==> src/rtl/jk_drv_pkg.sv <==
// Shared types and counter widths for the JK bank driver.
package jk_drv_pkg;

  localparam int unsigned SettleCntW = 4;
  localparam int unsigned RetryCntW  = 3;

  typedef enum logic [1:0] {
    StIdle,
    StDrive,
    StSettle,
    StCheck
  } state_e;

endpackage

==> src/rtl/jk_bank_driver_if.sv <==
// Target handshake and flop-bank signals between control FSM, driver and JK bank.
interface jk_bank_driver_if #(
  parameter int unsigned WIDTH = 4
);
  logic             tgt_valid;
  logic             tgt_ready;
  logic [WIDTH-1:0] tgt_data;
  logic [WIDTH-1:0] q_fb;
  logic [WIDTH-1:0] j;
  logic [WIDTH-1:0] k;
  logic             busy;
  logic             done;
  logic             err;

  // Requester/bank side
  modport master (
    output tgt_valid, tgt_data, q_fb,
    input  tgt_ready, j, k, busy, done, err
  );

  // Driver side
  modport slave (
    input  tgt_valid, tgt_data, q_fb,
    output tgt_ready, j, k, busy, done, err
  );
endinterface

==> src/rtl/jk_excite.sv <==
// JK excitation mapper: (current q, target t) -> (j, k), purely combinational.
// Define JK_TOGGLE_EN to drive changing bits with j=k=1 instead of set/reset.
module jk_excite #(
  parameter int unsigned WIDTH = 4
) (
  input  logic [WIDTH-1:0] q,
  input  logic [WIDTH-1:0] t,
  output logic [WIDTH-1:0] j,
  output logic [WIDTH-1:0] k
);

  // Map each bit independently; unchanged bits always hold (j=k=0)
  always_comb begin
`ifdef JK_TOGGLE_EN
    j = q ^ t;
    k = q ^ t;
`else
    j = ~q & t;
    k = q & ~t;
`endif
  end

endmodule

==> src/rtl/jk_bank_driver.sv <==
// Drives a bank of JK flops toward a requested target, reads Q back and
// retries up to MAX_RETRY times. Toggle encoding selectable via JK_TOGGLE_EN.
module jk_bank_driver
  import jk_drv_pkg::*;
#(
  parameter int unsigned WIDTH      = 4,
  parameter int unsigned SETTLE_CYC = 1,
  parameter int unsigned MAX_RETRY  = 2
) (
  input  logic              clk,
  input  logic              rst,
  jk_bank_driver_if.slave   bus
);

  state_e                state_q, state_d;
  logic [WIDTH-1:0]      tgt_q, tgt_d;
  logic [WIDTH-1:0]      j_q, j_d, k_q, k_d;
  logic [SettleCntW-1:0] settle_q, settle_d;
  logic [RetryCntW-1:0]  retry_q, retry_d;
  logic                  done_q, done_d, err_q, err_d;

  logic [WIDTH-1:0]      exc_t, exc_j, exc_k;

  // In IDLE the excitation is taken from the incoming request, later from the captured target
  assign exc_t = (state_q == StIdle) ? bus.tgt_data : tgt_q;

  jk_excite #(
    .WIDTH (WIDTH)
  ) u_excite (
    .q (bus.q_fb),
    .t (exc_t),
    .j (exc_j),
    .k (exc_k)
  );

  // Next-state and registered-output logic
  always_comb begin
    state_d  = state_q;
    tgt_d    = tgt_q;
    j_d      = '0;
    k_d      = '0;
    settle_d = settle_q;
    retry_d  = retry_q;
    done_d   = 1'b0;
    err_d    = 1'b0;
    unique case (state_q)
      StIdle: begin
        if (bus.tgt_valid) begin
          tgt_d   = bus.tgt_data;
          j_d     = exc_j;
          k_d     = exc_k;
          retry_d = '0;
          state_d = StDrive;
        end
      end
      StDrive: begin
        settle_d = '0;
        state_d  = StSettle;
      end
      StSettle: begin
        if (settle_q == SettleCntW'(SETTLE_CYC - 1)) begin
          state_d = StCheck;
        end else begin
          settle_d = settle_q + SettleCntW'(1);
        end
      end
      StCheck: begin
        if (bus.q_fb == tgt_q) begin
          done_d  = 1'b1;
          state_d = StIdle;
        end else if (retry_q < RetryCntW'(MAX_RETRY)) begin
          retry_d = retry_q + RetryCntW'(1);
          j_d     = exc_j;
          k_d     = exc_k;
          state_d = StDrive;
        end else begin
          done_d  = 1'b1;
          err_d   = 1'b1;
          state_d = StIdle;
        end
      end
      default: state_d = StIdle;
    endcase
  end

  // State and output registers with synchronous reset
  always_ff @(posedge clk) begin
    if (rst) begin
      state_q  <= StIdle;
      tgt_q    <= '0;
      j_q      <= '0;
      k_q      <= '0;
      settle_q <= '0;
      retry_q  <= '0;
      done_q   <= 1'b0;
      err_q    <= 1'b0;
    end else begin
      state_q  <= state_d;
      tgt_q    <= tgt_d;
      j_q      <= j_d;
      k_q      <= k_d;
      settle_q <= settle_d;
      retry_q  <= retry_d;
      done_q   <= done_d;
      err_q    <= err_d;
    end
  end

  assign bus.tgt_ready = (state_q == StIdle) && !rst;
  assign bus.busy      = (state_q != StIdle);
  assign bus.j         = j_q;
  assign bus.k         = k_q;
  assign bus.done      = done_q;
  assign bus.err       = err_q;

endmodule

==> src/flat_wrapper.sv <==
// flat-port wrapper written by rule: the top's interface ports become plain ports
module jk_bank_driver_flat import jk_drv_pkg::*;
#(
  parameter int unsigned WIDTH      = 4,
  parameter int unsigned SETTLE_CYC = 1,
  parameter int unsigned MAX_RETRY  = 2
)
  (clk, rst, bus_tgt_valid, bus_tgt_data, bus_q_fb, bus_tgt_ready, bus_j, bus_k, bus_busy, bus_done, bus_err);
  jk_bank_driver_if #(.WIDTH(WIDTH)) bus_i ();
  input  logic clk;
  input  logic rst;
  input wire logic [$bits(bus_i.tgt_valid)-1:0] bus_tgt_valid;
  input wire logic [$bits(bus_i.tgt_data)-1:0] bus_tgt_data;
  input wire logic [$bits(bus_i.q_fb)-1:0] bus_q_fb;
  output wire logic [$bits(bus_i.tgt_ready)-1:0] bus_tgt_ready;
  output wire logic [$bits(bus_i.j)-1:0] bus_j;
  output wire logic [$bits(bus_i.k)-1:0] bus_k;
  output wire logic [$bits(bus_i.busy)-1:0] bus_busy;
  output wire logic [$bits(bus_i.done)-1:0] bus_done;
  output wire logic [$bits(bus_i.err)-1:0] bus_err;
  assign bus_i.tgt_valid = bus_tgt_valid;
  assign bus_i.tgt_data = bus_tgt_data;
  assign bus_i.q_fb = bus_q_fb;
  assign bus_tgt_ready = bus_i.tgt_ready;
  assign bus_j = bus_i.j;
  assign bus_k = bus_i.k;
  assign bus_busy = bus_i.busy;
  assign bus_done = bus_i.done;
  assign bus_err = bus_i.err;
  jk_bank_driver #(.WIDTH(WIDTH), .SETTLE_CYC(SETTLE_CYC), .MAX_RETRY(MAX_RETRY)) u_core (.clk(clk), .rst(rst), .bus(bus_i));
endmodule
==> config.mk <==
export PLATFORM = ihp-sg13g2
export DESIGN_NAME = jk_bank_driver_flat
export DESIGN_NICKNAME = d
export VERILOG_FILES = /design/src/rtl/jk_drv_pkg.sv /design/src/rtl/jk_bank_driver_if.sv /design/src/rtl/jk_excite.sv /design/src/rtl/jk_bank_driver.sv /design/src/flat_wrapper.sv
export SDC_FILE = /design/constraint.sdc
export NUM_CORES = 1
export LEC_CHECK = 0
export ABC_AREA = 0
export BUFFER_PORTS_ARGS = -buffer_cell sg13g2_buf_4
export CAP_MARGIN = 20
export CORE_AREA = 18 18 81 84
export DETAILED_ROUTE_END_ITERATION = 16
export DIE_AREA = 0 0 99 102
export PLACE_DENSITY_LB_ADDON = 0.25
export SLEW_MARGIN = 20
export SYNTH_ARGS = -nofsm -noshare
export SYNTH_HDL_FRONTEND = slang
export SYNTH_SLANG_ARGS = --single-unit
export TNS_END_PERCENT = 20
==> constraint.sdc <==
create_clock -name clk -period 1 [get_ports clk]
set_input_delay 0.1 -clock clk [delete_from_list [all_inputs] [get_ports clk]]
set_output_delay 0.1 -clock clk [all_outputs]
set_load 0.03 [all_outputs]
==> out/results.txt, run 1 <==
Clock Latency Late Sink - 0.20 ns
Clock transition at path regs - 0.07 ns
RePlAce Congestion - 0.462
Detailed-route DRC error count - 0
Placed Area - 2550 um^2
Cell area power density - 698 nW/um^2
Setup violators final - 0
# diodes - 0
Worst-Margin Slew - 0.153 ns
Metal2 WL - 2060 um
Post-synthesis compound-gate area fraction - 10.6%
Die Ht - 102 um
Metal3 routed WL - 1200 um
# Taps - 0
Multi-input logic area - 836 um^2
Max-cap violations - 0
Pleak - 98.9 nW
Clock sink count - 23
Critical path data arrival time - 1.00 ns
Largest net degree at the start of global routing - 9
Vias - 961
Area leader, netlist - dfrbpq_1
Max-fanout violation count - 0
Top_reg_cell synth - dfrbpq_1
Port Buffers - 22
Detailed Routing Iterations Pass 1 - 4
Power, Total - 1.85 mW
Pre-CTS WS - 0.0485 ns
Max Transition Viols Final - 0
Final wirelength - 3330 um
I/O pins - 23
Outcome - finished, final reports clean
Mean Syn Cell Area - 16.2 um^2
Netlist cell types - 22
Rows - 17
CP max FO - 3
Final period utilization - 92.4%
Post-route minimum period - 0.924 ns
Number of DRC markers after the initial detailed-route iteration - 80
Mux cell area share after synthesis - 0.894%
First-pass GRT wire length - 5210 um
Post-synthesis cell count - 125
Final Util - 66.2%
Yosys top cell area share - 55.5%
Flops & latches, synth - 23
Final Hold Fails - 0
CTS H-tree depth - 2
HPWL after DPL - 2620 um
Post-Layout Cell Count - 185
Max VDD drop - 8.73 mV
Synth Cell Area - 2030 um^2
Rel. slew slack - 93.9%
Most frequent cells after synthesis - dfrbpq_1 (23), nand2_1 (18), a21oi_1 (17)
Clock Skew - 0.0132 ns
Share of cells above drive strength 1 - 20.5%
Clock buffer depth - 2
Fill cells - 201
CP Class - flip-flop to flip-flop
Yosys warning count - 1
Largest family of logic cells by synthesized area - simple AND/OR/NAND/NOR gates
Register Area - 1130 um^2
Post-synthesis simple-gate area fraction - 25.4%
Initial antenna violation count - 0
RSZ-0062 raised after global routing - true
Fin Hold WS - 0.0519 ns
Nets - 197
CP Capture Type - flip-flop
Root Driver - buf_2
Number of vias per cell - 5.19
Fin area - 2660 um^2
Fmax - 1.08 GHz
Main area contributors after synthesis - dfrbpq_1 (55%), a21oi_1 (7.6%), nand2_1 (6.4%)
Nature of the critical path startpoint - flip-flop
Initial cell density of the core - 50.6%
Die area - 10100 um^2
Worst min-delay path class - input pin to flip-flop
Post-synthesis sequential area ratio - 55.5%
Global-route usage over all layers - 4.82%
Setup Total Neg Slack - 0 ns
Final ANT Viol Nets - 0
Count leader, synth - dfrbpq_1
Core Area - 4010 um^2
Syn-to-layout area delta - 30.8%
Vias in the first global route - 908
Cells after DPL - 174
Xor and xnor fraction of the mapped netlist area - 3.57%
Die W - 99 um
DR WL/cell - 18.0 um
GR Overflow Total - 0
Final setup margin - 0.0763 ns
Routed wl Metal4 - 65 um
CTS Buf Count - 5
TritonCTS clock tree - done
CP required - 1.08 ns
-- logic make-up (layout without fill, tap and decap cells) --
family          after synthesis  in the layout
simple gates                 61             61
compound gates               23             23
flops                        23             23
buf+inv                      11             49
xor+xnor                      5              5
other cells                   1             23
mux                           1              1
-- cells in the final DEF (no fill, tap or decap), types with 6 or more instances in the layout --
| cell type | n |
|---|---|
| nand2_1 | 18 |
| tiehi | 23 |
| nand3_1 | 10 |
| buf_2 | 8 |
| nor2b_1 | 7 |
| dfrbpq_1 | 19 |
| inv_1 | 6 |
| buf_4 | 22 |
| buf_1 | 12 |
| nor2_1 | 8 |
| a21oi_1 | 17 |
-- what timing repair did --
action,4_1_cts,5_1_grt
gates resized for setup,0,6
setup buffers,0,5
endpoints found under the setup margin,0,14
hold buffers,0,0
-- per-layer routing --
layer / part of all wire (%) / vias to the layer above / global-route usage, %
Metal1: - / 534 / -
Metal2: 62 / 415 / 13.6
Metal3: 36 / 12 / 6.43
Metal4: 2.0 / 0 / 0
Metal5: 0 / - / 0
-- state kept, by name (all words and copies together) (netlist names) --
register,cells
u_core.state_q,2
u_core.retry_q,3
u_core.bus.j,4
u_core.bus.err,1
u_core.tgt_q,4
u_core.settle_q,4
u_core.bus.k,4
u_core.bus.done,1
-- final timing paths --
path / from / to / slack, ns / cells after the start
worst max-delay path: u_core.tgt_q[3] / u_core.retry_q[0] / 0.08 / 5
worst min-delay path: bus_tgt_valid / u_core.retry_q[2] / 0.05 / 2
worst max register to register: u_core.tgt_q[3] / u_core.retry_q[0] / 0.08 / 5
worst min register to register: u_core.retry_q[2] / u_core.retry_q[2] / 0.31 / 2
-- final cells by class --
type	count	area share [%]
clock buffer	5	1.71
tie	23	6.28
multi-input combinational	90	31.5
clock inverter	1	0.205
sequential	23	42.7
inverter	6	1.30
timing repair buffer	37	16.3
-- critical path: stages (launching register included) --
cell	delay, ns
dfrbpq_2	0.21
xnor2_1	0.10
nand4_1	0.16
buf_2	0.12
nand4_1	0.06
mux2_1	0.16
-- where the power goes --
group	total, mW	switching, mW	internal (mW)
logic	0.267	0.151	0.115
clock network	0.283	0.180	0.103
registers	1.30	0.0171	1.29
Power figures use the tool's default switching activity.
==> inputs of run 2 (changes only) <==
CORE_AREA = 20 20 83 86   (was 18 18 81 84)
DIE_AREA = 0 0 103 106   (was 0 0 99 102)
==> out/results.txt, run 2 (synthesized netlist as in run 1, its figures left out) <==
Outcome - finished, final reports clean
GR Overflow Total - 0 (unchanged)
Final period utilization - 93.6% (+1.2 points)
Largest net degree at the start of global routing - 9 (unchanged)
Setup violators final - 0 (unchanged)
CP max FO - 8 (+5)
Final Hold Fails - 0 (unchanged)
Fmax - 1.07 GHz (-1.3%)
Max-fanout violation count - 0 (unchanged)
First-pass GRT wire length - 5820 um (+12%)
Root Driver - buf_2
Final wirelength - 3570 um (+7.1%)
GR peak layer - Metal2
Detailed-route DRC error count - 0 (unchanged)
Die Ht - 106 um (+3.9%)
Detailed Routing Iterations Pass 1 - 4 (unchanged)
Clock Skew - 0.00867 ns (-0.00450 ns)
Number of DRC markers after the initial detailed-route iteration - 81 (+1.3%)
Max VDD drop - 4.60 mV (-47%)
# diodes - 0 (unchanged)
Pre-CTS WS - 0.0364 ns (-0.0121 ns)
I/O pins - 23 (unchanged)
Cells after DPL - 176 (+1.1%)
Most frequent cells in the layout - tiehi (23), buf_4 (22), dfrbpq_1 (21)
Nature of the critical path startpoint - flip-flop
Share of cells above drive strength 1 - 19.6% (-0.98 points)
Metal3 routed WL - 1340 um (+12%)
TritonCTS clock tree - done
Multi-input logic area - 836 um^2 (unchanged)
Global-route usage over all layers - 4.93% (+0.11 points)
Core Area - 3770 um^2 (-5.9%)
Number of vias per cell - 5.32 (+2.3%)
Worst-Margin Slew - 0.175 ns (+0.0213 ns)
CP Class - flip-flop to flip-flop
Clock Latency Late Sink - 0.20 ns (about the same)
Worst reg2reg setup slack - 0.06 ns (about the same)
Max-cap violations - 0 (unchanged)
CP required - 1.08 ns (about the same)
Fill cells - 185 (-8.0%)
Post-route minimum period - 0.936 ns (+0.0123 ns)
Pleak - 83.6 nW (-15%)
Critical path data arrival time - 1.02 ns (+0.02 ns)
Worst min-delay path class - input pin to flip-flop
Rel. slew slack - 93.0% (-0.85 points)
Metal2 usage - 14.5% (+0.94 points)
Die area - 10900 um^2 (+8.1%)
Final setup margin - 0.0640 ns (-0.0123 ns)
CP Capture Type - flip-flop
GRT Metal4 Usage - 0.0920% (+0.092 points)
Clock transition at path regs - 0.07 ns (about the same)
CTS Buf Count - 5 (unchanged)
Rows - 16 (-1)
Setup Total Neg Slack - 0 ns (unchanged)
Hold_buf cts - 0 (unchanged)
DR WL/cell - 19.4 um (+7.6%)
RePlAce Congestion - 0.484 (+4.9%)
Cell area power density - 701 nW/um^2 (+0.46%)
CTS H-tree depth - 2 (unchanged)
Vias in the first global route - 971 (+6.9%)
Clock sink count - 23 (unchanged)
Max Transition Viols Final - 0 (unchanged)
Port Buffers - 22 (unchanged)
Post-Layout Cell Count - 184 (-0.54%)
Fin Hold WS - 0.0591 ns (+0.00712 ns)
Die W - 103 um (+4.0%)
HPWL after DPL - 2930 um (+11%)
Final ANT Viol Nets - 0 (unchanged)
Nets - 196 (-0.51%)
Routed wl Metal4 - 142 um (+120%)
Vias - 978 (+1.8%)
Metal3 Track Usage GR - 6.39% (-0.043 points)
Clock buffer depth - 2 (unchanged)
Initial cell density of the core - 53.8% (+3.2 points)
Syn-to-layout area delta - 30.3%
Initial antenna violation count - 0 (unchanged)
Metal2 WL - 2080 um (+0.68%)
Register Area - 1130 um^2 (-0.32%)
# Taps - 0 (unchanged)
Commonest non-fill, non-tap cell in the layout - tiehi
-- run 2: worst paths after layout --
kind,startpoint,endpoint,cells after the start
min reg2reg,u_core.retry_q[2],u_core.retry_q[2],2
min,bus_tgt_valid,u_core.retry_q[2],2
max reg2reg,u_core.tgt_q[1],u_core.bus.k[0],6
max,u_core.tgt_q[1],u_core.bus.k[0],6
-- run 2: worst max-delay path, cell delays in order, from the launching register on --
cell      delay, ns
dfrbpq_1       0.22
xnor2_1        0.11
nand4_1        0.11
buf_2          0.11
a22oi_1        0.08
buf_2          0.13
nor2_1         0.05
-- run 2: per-layer routing --
metal,vias to the layer above,part of all wire (%)
Metal1,536,-
Metal2,414,58
Metal3,28,38
Metal4,0,4.0
Metal5,-,0
-- run 2: repair_timing --
item / in CTS / in global routing
setup endpoints to repair: 0 / 14
setup buffers: 0 / 2
resized for setup: 0 / 3
-- run 2: report_power, final --
part	internal (mW)	switching (mW)	total [mW]
clock network	0.103	0.183	0.286
logic	0.114	0.152	0.265
registers	1.29	0.0181	1.30
total	1.50	0.352	1.85
-- run 2: area by class of cell --
class                           instances  share of cell area [%]
Multi-Input combinational cell         90                    31.6
Timing Repair Buffer                   36                    16.1
Inverter                                6                    1.30
Clock inverter                          1                   0.206
Clock buffer                            5                    1.71
Tie cell                               23                    6.31
Sequential cell                        23                    42.7
-- run 2: metrics by stage --
step                      util, %  instance area [um^2]  total power [mW]
after global placement       68.0                  2570              1.58
final                        70.1                  2650              1.85
after CTS                    69.4                  2620              1.86
after floorplan                 -                  2200              1.48
after detailed placement     68.0                  2570              1.58
after global routing         70.1                  2650              1.92
